`config.mk`:
```
export PLATFORM = asap7
export DESIGN_NAME = mem_access_unit
export DESIGN_NICKNAME = d
export VERILOG_FILES = /design/src/rtl/mem_access_unit.sv
export SDC_FILE = /design/constraint.sdc
export NUM_CORES = 1
export LEC_CHECK = 0
export BUFFER_PORTS_ARGS = -buffer_cell BUFx2_ASAP7_75t_R
export CORE_MARGIN = 0.75
export CORE_UTILIZATION = 35
export CORNER = BC
export CTS_CLUSTER_DIAMETER = 25
export DETAILED_ROUTE_END_ITERATION = 8
export GPL_TIMING_DRIVEN = 0
export RECOVER_POWER = 50
export SYNTH_ARGS = -nofsm -noshare
export SYNTH_HDL_FRONTEND = slang
export SYNTH_SLANG_ARGS = --single-unit
```
`constraint.sdc`:
```
# times in ps, capacitances in fF
create_clock -name clk -period 480 [get_ports clk]
set_input_delay 24 -clock clk [delete_from_list [all_inputs] [get_ports clk]]
set_output_delay 24 -clock clk [all_outputs]
set_load 1 [all_outputs]
```
`src/rtl/mem_access_unit.sv`:
```
// mem_access_unit: data-memory load/store sequencer for the multicycle core.
// Runs one valid/ready request (+ read response) per command and aligns data.
// Ports:
//   clk, rst_n             clock, async active-low reset
//   start/is_store/funct3  command from control FSM (sampled in IDLE)
//   addr/store_data        byte address and rs2 value
//   busy/done              activity flag, one-cycle completion pulse
//   misaligned/fault       status, valid while done=1
//   load_data              extended load result (drives MDR)
//   mem_req_*/mem_we/...   request channel to data memory
//   mem_rsp_valid/rdata    read response from data memory
module mem_access_unit #(
  parameter int unsigned TIMEOUT = 64
) (
  input  logic        clk,
  input  logic        rst_n,
  input  logic        start,
  input  logic        is_store,
  input  logic [2:0]  funct3,
  input  logic [31:0] addr,
  input  logic [31:0] store_data,
  output logic        busy,
  output logic        done,
  output logic        misaligned,
  output logic        fault,
  output logic [31:0] load_data,
  output logic        mem_req_valid,
  input  logic        mem_req_ready,
  output logic        mem_we,
  output logic [31:0] mem_addr,
  output logic [31:0] mem_wdata,
  output logic [3:0]  mem_wstrb,
  input  logic        mem_rsp_valid,
  input  logic [31:0] mem_rdata
);

  localparam int unsigned CW =
    (TIMEOUT > 2) ? $clog2(TIMEOUT) : 1;
  localparam int unsigned TLIM =
    (TIMEOUT == 0) ? 0 : TIMEOUT - 1;
  localparam logic [CW-1:0] TLIM_C = TLIM[CW-1:0];

  typedef enum logic [1:0] {
    S_IDLE, S_REQ, S_WAIT, S_DONE
  } state_e;

  state_e        state_q, state_d;
  logic          we_q;
  logic [2:0]    f3_q;
  logic [31:0]   addr_q;
  logic [31:0]   wdata_q, wdata_d;
  logic [3:0]    wstrb_q, wstrb_d;
  logic          err_q, err_d;
  logic          fault_q, fault_d;
  logic [CW-1:0] cnt_q;
  logic [31:0]   ld_q, ld_d;
  logic          tmo;
  logic          acc;
  logic [7:0]    rb;
  logic [15:0]   rh;

  assign acc = mem_req_valid && mem_req_ready;
  assign tmo = (TIMEOUT != 0) && (cnt_q == TLIM_C);

  // command legality and alignment
  always_comb begin
    err_d = 1'b0;
    if (is_store)
      err_d = (funct3 >= 3'd3);
    else
      err_d = (funct3 == 3'd3) || (funct3[2:1] == 2'b11);
    if (funct3[1:0] == 2'd1 && addr[0])
      err_d = 1'b1;
    if (funct3[1:0] == 2'd2 && addr[1:0] != 2'd0)
      err_d = 1'b1;
  end

  // store lane replication and byte enables
  always_comb begin
    wdata_d = store_data;
    wstrb_d = 4'b0000;
    if (is_store) begin
      unique case (1'b1)
        funct3[1:0] == 2'd0: begin
          wdata_d = {4{store_data[7:0]}};
          wstrb_d = 4'b0001 << addr[1:0];
        end
        funct3[1:0] == 2'd1: begin
          wdata_d = {2{store_data[15:0]}};
          wstrb_d = addr[1] ? 4'b1100 : 4'b0011;
        end
        default: begin
          wdata_d = store_data;
          wstrb_d = 4'b1111;
        end
      endcase
    end
  end

  // load lane extraction and extension
  assign rb = mem_rdata[{addr_q[1:0], 3'b000} +: 8];
  assign rh = mem_rdata[{addr_q[1], 4'b0000} +: 16];

  always_comb begin
    unique case (f3_q)
      3'd0:    ld_d = {{24{rb[7]}}, rb};
      3'd1:    ld_d = {{16{rh[15]}}, rh};
      3'd4:    ld_d = {24'd0, rb};
      3'd5:    ld_d = {16'd0, rh};
      default: ld_d = mem_rdata;
    endcase
  end

  always_ff @(posedge clk or negedge rst_n) begin
    if (!rst_n) state_q <= S_IDLE;
    else        state_q <= state_d;
  end

  // completion beats timeout when both land in one cycle
  always_comb begin
    state_d = state_q;
    fault_d = 1'b0;
    unique case (state_q)
      S_IDLE:
        if (start) state_d = err_d ? S_DONE : S_REQ;
      S_REQ:
        if (acc) begin
          state_d = we_q ? S_DONE : S_WAIT;
        end else if (tmo) begin
          state_d = S_DONE;
          fault_d = 1'b1;
        end
      S_WAIT:
        if (mem_rsp_valid) begin
          state_d = S_DONE;
        end else if (tmo) begin
          state_d = S_DONE;
          fault_d = 1'b1;
        end
      default:
        state_d = S_IDLE;
    endcase
  end

  always_comb begin
    busy          = (state_q != S_IDLE);
    done          = (state_q == S_DONE);
    misaligned    = done && err_q;
    fault         = done && fault_q;
    mem_req_valid = (state_q == S_REQ);
  end

  assign mem_we    = we_q;
  assign mem_addr  = {addr_q[31:2], 2'b00};
  assign mem_wdata = wdata_q;
  assign mem_wstrb = wstrb_q;
  assign load_data = ld_q;

  always_ff @(posedge clk or negedge rst_n) begin
    if (!rst_n) begin
      we_q    <= 1'b0;
      f3_q    <= 3'd0;
      addr_q  <= 32'd0;
      wdata_q <= 32'd0;
      wstrb_q <= 4'd0;
      err_q   <= 1'b0;
      fault_q <= 1'b0;
      cnt_q   <= '0;
      ld_q    <= 32'd0;
    end else begin
      if (state_q == S_IDLE && start) begin
        we_q    <= is_store;
        f3_q    <= funct3;
        addr_q  <= addr;
        wdata_q <= wdata_d;
        wstrb_q <= wstrb_d;
        err_q   <= err_d;
        fault_q <= 1'b0;
        cnt_q   <= '0;
      end else if (state_q == S_REQ || state_q == S_WAIT) begin
        cnt_q   <= cnt_q + CW'(1);
        fault_q <= fault_d;
      end
      if (state_q == S_WAIT && mem_rsp_valid)
        ld_q <= ld_d;
    end
  end

endmodule

```
---- After elaboration in Yosys (flattened, before gate mapping) ----
Cells that the tools add are included.
cells by class
  $add $sub $neg .......................... 1
  order comparisons ....................... 1
  equality and inequality tests ........... 12
  shifts and indexed selects .............. 3
  mux-type cells .......................... 24
  reductions and logical operators ........ 15
operators by type and width
  cell                                                               count
  one-hot mux 32 bit (4 select lines)                                1
  one-hot mux 32 bit (2 select lines)                                1
  two-way mux 32 bit                                                 1
  variable part select 32 x 6 -> 16 bit                              1
  variable part select 32 x 6 -> 8 bit                               1
  two-way mux 6 bit                                                  2
  two-way mux 2 bit                                                  5
  two-way mux 1 bit                                                  9
  == test 2 bit, second input constant                               4
  two-way mux 4 bit                                                  2
  one-hot mux 4 bit (2 select lines)                                 1
  logical AND 1 bit                                                  7
  adder 6 x 1 -> 6 bit, second input constant                        1
  == test 3 bit, second input constant                               2
  == test 6 bit, second input constant                               1
  one-hot mux 2 bit (3 select lines)                                 1
  nonzero test 2 bit                                                 3
  == test 2 x 1 -> 1 bit, second input constant                      2
  zero test 2 bit                                                    2
  left shift 1 x 2 -> 4 bit, first input constant                    1
  == test 3 x 1 -> 1 bit, second input constant                      1
  == test 3 x 2 -> 1 bit, second input constant                      1
  greater-or-equal comparator 3 x 2 -> 1 bit, second input constant  1
  zero test 3 bit                                                    1
  3 further kinds                                                    4
storage, ports and cells
  bits in registers ....................... 114
  bits of input ports ..................... 105
  output and inout port bits .............. 106
  word-level logic and storage cells ...... 66

---- Longest topological paths before layout ----
Gate-level depths: netlist of run 1.
  depth after elaboration ................. 8
  depth in mapped cells ................... 7
  gate-level depth less buffers ........... 5

---- Worst setup path before layout of run 1 ----
OpenSTA, ideal clock, no wires.
  kind .................................... register to register
  start point ............................. register addr_q[0]
  end point ............................... register ld_q[10], in the netlist load_data[10]
  setup time .............................. 15.6 ps
  data arrival time ....................... 166.4 ps
  slack ................................... 298.0 ps
  stages on the path, launching flop included .. 6
  path through ............................ DFFASRHQNx1 > INVx1 > AND3x1 > AO22x1 > NAND2x1 > AOI22x1
between the ends
  word-level cells in the longest chain between the ends .. 2
ends and longest elaborated chain
  element                               line  text
  from (decl)                           50    logic [31:0] addr_q;
  from (signal assigned)                174   addr_q <= addr;
  variable part select 32 x 6 -> 8 bit  101   assign rb = mem_rdata[{addr_q[1:0], 3'b000} +: 8];
  one-hot mux 32 bit (4 select lines)   105   unique case (f3_q)
  to (signal assigned)                  185   ld_q <= ld_d;
  to (decl)                             56    logic [31:0] ld_q, ld_d;
No other way between the ends.
A chain may end at the register's enable or synchronous reset.

---- Worst setup path in the final report of run 1 ----
  start point ............................. register addr_q[0]
  end point ............................... register ld_q[12], in the netlist load_data[12]
Same word-level chain as after synthesis.

==> flow_summary.toml, run 1 <==
[die]
start_util_pct = 35.2
die_h_um = 17.5
rows = 59
fp.coreArea_sq_um = 255
die_w_um = 17.5
ios = 211
die-area_sq_um = 306

[grt]
grt_use_total_pct = 9.52
grt_pass1_wl_mm = 3.73
grt_start_max_net_pins = 56
first_global_vias = 7693
grt.overflow.total = 0

[drt]
ant_nets = 0
vias = 7812
routed_wl_mm = 2.38
drt_iter0_drc = 91
remaining_drc_errors = 0
vias_per_cell = 5.97
drt-pass1-iter-count = 4
avgRoutedWirePerCell_um = 1.82

[outcome]
status = "finished clean"

[clocking]
cts_tree = "built"
postCtsSetupBuffers = 0
h-tree-depth = 4
cts.clk_slew.worst_paths_ps = 13
cts.sinks = 114
cts_hold_buf = 181
clock_latency_ps = 61
numCtsBuffers = 17
cts_root_buffer = "BUFx4"
cts.repair.resized = 0
cts.path.max_buffers = 2

[synthesis]
synth-async-reset-ratio_pct = 100
synth_seq_area_share_pct = 48.3
synthesis.instances = 651
synth.distinct_cells = 35
synth_seq_cells = 114
yosysWarnings = 1
synth_area_sq_um = 89.6
synth_flop_cell = "DFFASRHQNx1"
syn_area_per_cell_sq_um = 0.138

[sta]
setup_viol = 0
fmax_ghz = 4.72
fin_setup_tns_ps = 0
final_hold_viol_count = 0
min_period_over_period_pct = 44.1
finalCriticalPeriod_ps = 212
worst_pin_slew_ps = 202
slew_viol_final = 0
skew_ps = 3.50
max_slew_margin_pct = 37.0
grt_setup_unrepaired = "no"

[worst_hold_path]
hp-class = "in -> reg"
min_path_cells = 4
min_from = "store_data[4]"

[critical_path]
crit_buf_inv = 1
startpoint_type = "register"
r2r_cells = 5
crit_path_cell_trace = "INVx1 -> AND3x1 -> AO22x1 -> NAND2x1 -> AOI22x1"
critical_path_cell_count = 5
max_stage_delay_ps = 59
rr_startpoint = "addr_q[0]"
cp_slowest_cell = "DFFASRHQNx1"
crit_fanout = 8
worst_setup_path_end_kind = "register"
cp.arrival_ps = 256
cp-startpoint = "addr_q[0]"
required_ps = 524
crit_type = "reg -> reg"
cp_top_family = "simple AND/OR/NAND/NOR gates"

[place]
hpwl_mm = 1.73
gp_congestion = 0.548
dpl_cell_area_sq_um = 114
numPortBuffers = 208
dp_cells = 1093

[cells_and_area]
fin_area_sq_um = 132
final_cell_mix = "BUFx2, INVx1, DFFASRHQNx1, TIEHIx1, AO21x1"
n_antenna_cell = 0
area_growth_pct = 47.5
instances_no_fill = 1308
finish.utilization_pct = 51.9
layout-drive-gt1-share_pct = 52.6
final_common_cell = "BUFx2"
nNetsFinal = 1282

[power_and_ir_drop]
powerDensity_mw_per_mm2 = 16600
p_total_mw = 2.19
ir_drop_uv = 4820
p_leak_nw = 65.6

[flow_run]
maxCapViolations = 0
-- sequential cells by signal, summed over array words and instances, names as in the netlist --
signal,flops
addr_q,32
load_data,32
mem_wdata,32
cnt_q,6
mem_wstrb,4
f3_q,3
state_q,2
err_q,1
fault_q,1
mem_we,1
-- cell families (layout without fill, tap and decap cells) --
kind of cell,Yosys count,count (layout),synth area share [%]
flops,114,114,48.3
compound gates,212,212,26.5
buf+inv,194,619,12.2
xor+xnor,1,1,0.179
other cells,2,116,0.0977
simple gates,128,128,12.8
-- synthesized netlist by cell type, types with 2 or more instances --
| master | n | area, sq um |
|---|---|---|
| AND2x2 | 70 | 6.12 |
| AND3x1 | 8 | 0.700 |
| AO21x1 | 89 | 7.79 |
| AO222x2 | 4 | 0.700 |
| AO22x1 | 4 | 0.525 |
| AO32x1 | 4 | 0.467 |
| AOI21x1 | 28 | 3.27 |
| AOI221x1 | 5 | 1.02 |
| AOI22x1 | 23 | 3.35 |
| BUFx2 | 50 | 3.65 |
| BUFx3 | 10 | 0.875 |
| BUFx4f | 3 | 0.350 |
| DFFASRHQNx1 | 114 | 43.2 |
| INVx1 | 128 | 5.60 |
| NAND2x1 | 20 | 1.75 |
| NAND2x2 | 2 | 0.292 |
| NOR2x1 | 7 | 0.612 |
| OA211x2 | 15 | 1.75 |
| OA21x2 | 21 | 2.14 |
| OA222x2 | 2 | 0.350 |
| OA22x2 | 7 | 1.02 |
| OAI21x1 | 7 | 0.816 |
| OAI22x1 | 2 | 0.292 |
| OR2x2 | 11 | 0.962 |
| OR3x1 | 7 | 0.612 |
-- worst paths after layout --
kind / end / slack (ps)
setup / recovery: load_data[12] / 268
hold / removal: mem_wdata[4] / 3
setup reg to reg: load_data[12] / 268
hold reg to reg: load_data[17] / 39
max in group asynchronous: mem_wdata[2] / 328
min in group asynchronous: load_data[26] / 22
-- final cells by class --
cell class	count	area (sq um)
Fill cell	1433	123
Buffer	65	5.28
Tap cell	118	3.44
Sequential cell	114	43.2
Inverter	129	5.66
Clock buffer	18	3.60
Clock inverter	14	1.87
Multi-Input combinational cell	341	35.3
Tie cell	116	5.07
Timing Repair Buffer	393	28.6
-- report_power, final --
group	switching [mW]	internal, mW
Sequential	0.0957	0.610
Combinational	0.507	0.557
Clock	0.190	0.233
-- tightest hold or removal path, cell delays in order --
cell,delay [ps]
BUFx2,11
BUFx2,15
AND2x2,15
AO21x1,12
-- metrics by stage --
| step | hold WS (ps) | worst slack, ps |
|---|---|---|
| 5_1_grt | 0.139 | 264 |
| 4_1_cts | 0.548 | 270 |
| 3_5_place_dp | 35.7 | 275 |
| 3_3_place_gp | 38.2 | 274 |
| 6_report | 2.60 | 268 |
| 2_1_floorplan | 7.10 | 298 |
-- routing by layer --
layer	wire (um)	vias to the layer above	share of wire, %	GRT usage, %
M7	0	-	0	0
M6	0	0	0	0
M5	64	0	2.7	2.15
M4	293	94	12	4.13
M3	1130	491	48	18.9
M2	886	4205	37	21.5
M1	-	3022	-	-
Note: power is estimated with default switching activity, not from simulation.
==> inputs of run 2 (changes only) <==
==> constraint.sdc (replaced) <==
# times in ps, capacitances in fF
create_clock -name clk -period 215 [get_ports clk]
set_input_delay 10.75 -clock clk [delete_from_list [all_inputs] [get_ports clk]]
set_output_delay 10.75 -clock clk [all_outputs]
set_load 1 [all_outputs]
==> flow_summary.toml, run 2 (synthesis gave the netlist of run 1 again) <==
[clocking]
cts_tree = "built"
cts.clk_slew.worst_paths_ps = 12
numCtsBuffers = 17
cts.sinks = 114
h-tree-depth = 4
clock_latency_ps = 61
cts.path.max_buffers = 2
cts_root_buffer = "BUFx4"

[outcome]
status = "finished clean"

[place]
hpwl_mm = 1.73
dp_cells = 1093
numPortBuffers = 208
gp_congestion = 0.548

[critical_path]
r2r-end = "load_data[6]"
r2r_setup_slack_ps = 8
crit_fanout = 10
required_ps = 261
r2r_cells = 8
startpoint_type = "register"
cp-startpoint = "addr_q[1]"
critical_path.endpoint = "load_data[6]"
crit_type = "reg -> reg"
cp.arrival_ps = 253
rr_startpoint = "addr_q[1]"
worst_setup_path_end_kind = "register"

[worst_hold_path]
hp-class = "in -> reg"

[cells_and_area]
final-seq-area_sq_um = 43.2
final_common_cell = "BUFx2"
instances_no_fill = 1432
area_growth_pct = 57.7
nNetsFinal = 1406
fillers = 1446
final_cell_mix = "BUFx2, INVx1, DFFASRHQNx1, TIEHIx1, AO21x1"
multi_input_area_sq_um = 35.3
n_antenna_cell = 0
layout-drive-gt1-share_pct = 57.2

[die]
die-area_sq_um = 306
fp.coreArea_sq_um = 255
start_util_pct = 35.2
die_w_um = 17.5
die_h_um = 17.5
ios = 211
rows = 59

[flow_run]
maxCapViolations = 0

[drt]
routed_wl_mm = 2.50
drt_iter0_drc = 115
ant_nets = 0
avgRoutedWirePerCell_um = 1.74
remaining_drc_errors = 0
vias = 8385
vias_per_cell = 5.86
drt-pass1-iter-count = 4

[sta]
min_period_over_period_pct = 96.2
finalCriticalPeriod_ps = 207
skew_ps = 3.45
slew_viol_final = 0
fmax_ghz = 4.84
final_hold_viol_count = 0
grt_setup_unrepaired = "no"
worst_pin_slew_ps = 201
setup_viol = 0
fin_setup_tns_ps = 0
max_slew_margin_pct = 37.3

[grt]
grt.overflow.total = 0
grt_pass1_wl_mm = 3.80
grt_use_total_pct = 9.73
grt_start_max_net_pins = 56
first_global_vias = 7957

[power_and_ir_drop]
p_leak_nw = 72.4
switching_share_pct = 35.8
p_total_mw = 5.08
clock_power_share_pct = 18.6
p_int_mw = 3.26
pwr-share-seq_pct = 30.9
powerDensity_mw_per_mm2 = 36000
pwr-share-comb_pct = 50.5
ir_drop_uv = 11400
power_switching_mw = 1.82
[run 2: metal layers]
layer  track usage (%)  wire length [um]  vias to the layer above
M1                   -                 -                     3270
M2                21.3               915                     4500
M7                   0                 0                        -
M4                4.72               297                       97
M3                19.4              1210                      518
M5                2.35                72                        0
M6                   0                 0                        0
[run 2: how the worst min path moves through the flow]
| stage | startpoint | to | slack [ps] | cells after the start |
|---|---|---|---|---|
| after detailed placement | rst_n | load_data[29] | 22 | 1 |
| after floorplan | rst_n | addr_q[0] | -6 | 0 |
| after global routing | store_data[12] | mem_wdata[12] | 0.4 | 5 |
| after global placement | funct3[2] | f3_q[2] | 29 | 2 |
| final | start | state_q[1] | 2 | 5 |
| after CTS | mem_rdata[15] | load_data[15] | -25 | 4 |
[run 2: layout make-up]
type                            instances  area share [%]
Buffer                                 65            3.74
Clock buffer                           18            2.55
Clock inverter                         14            1.32
Inverter                              129            4.01
Multi-Input combinational cell        341            25.0
Sequential cell                       114            30.6
Tap cell                              118            2.44
Tie cell                              116            3.59
Timing Repair Buffer                  517            26.7
[run 2: power by group through the flow]
stage,clock (mW),combinational (mW),sequential (mW)
3_3_place_gp,0,2.29,1.59
2_1_floorplan,0,1.66,1.57
3_5_place_dp,0,2.30,1.59
5_1_grt,0.984,2.70,1.59
6_report,0.945,2.57,1.57
4_1_cts,0.953,2.50,1.58
[run 2: through the flow]
stage	hold WS, ps	setup slack, ps	util [%]	area [sq um]
after detailed placement	22.4	9.77	44.7	114
after global placement	29.1	9.34	44.4	113
after CTS	-24.9	3.29	53.3	136
final	1.84	8.19	55.5	141
after global routing	0.445	1.98	55.5	141
after floorplan	-6.15	33.0	-	94.6
[run 2: critical path, cell delays in order, from the launching register on]
cell and delay, ps:
DFFASRHQNx1 48, INVx1 15, BUFx3 22, AND2x2 27, OR2x2 20, OA21x2 16
BUFx2 12, AO22x1 16, BUFx2 14
[run 2: what timing repair did]
item	CTS	global route
setup buffers	0	3
hold endpoints to repair	166	39
hold buffers	227	77
setup endpoints to repair	0	26
gates resized for setup	0	1
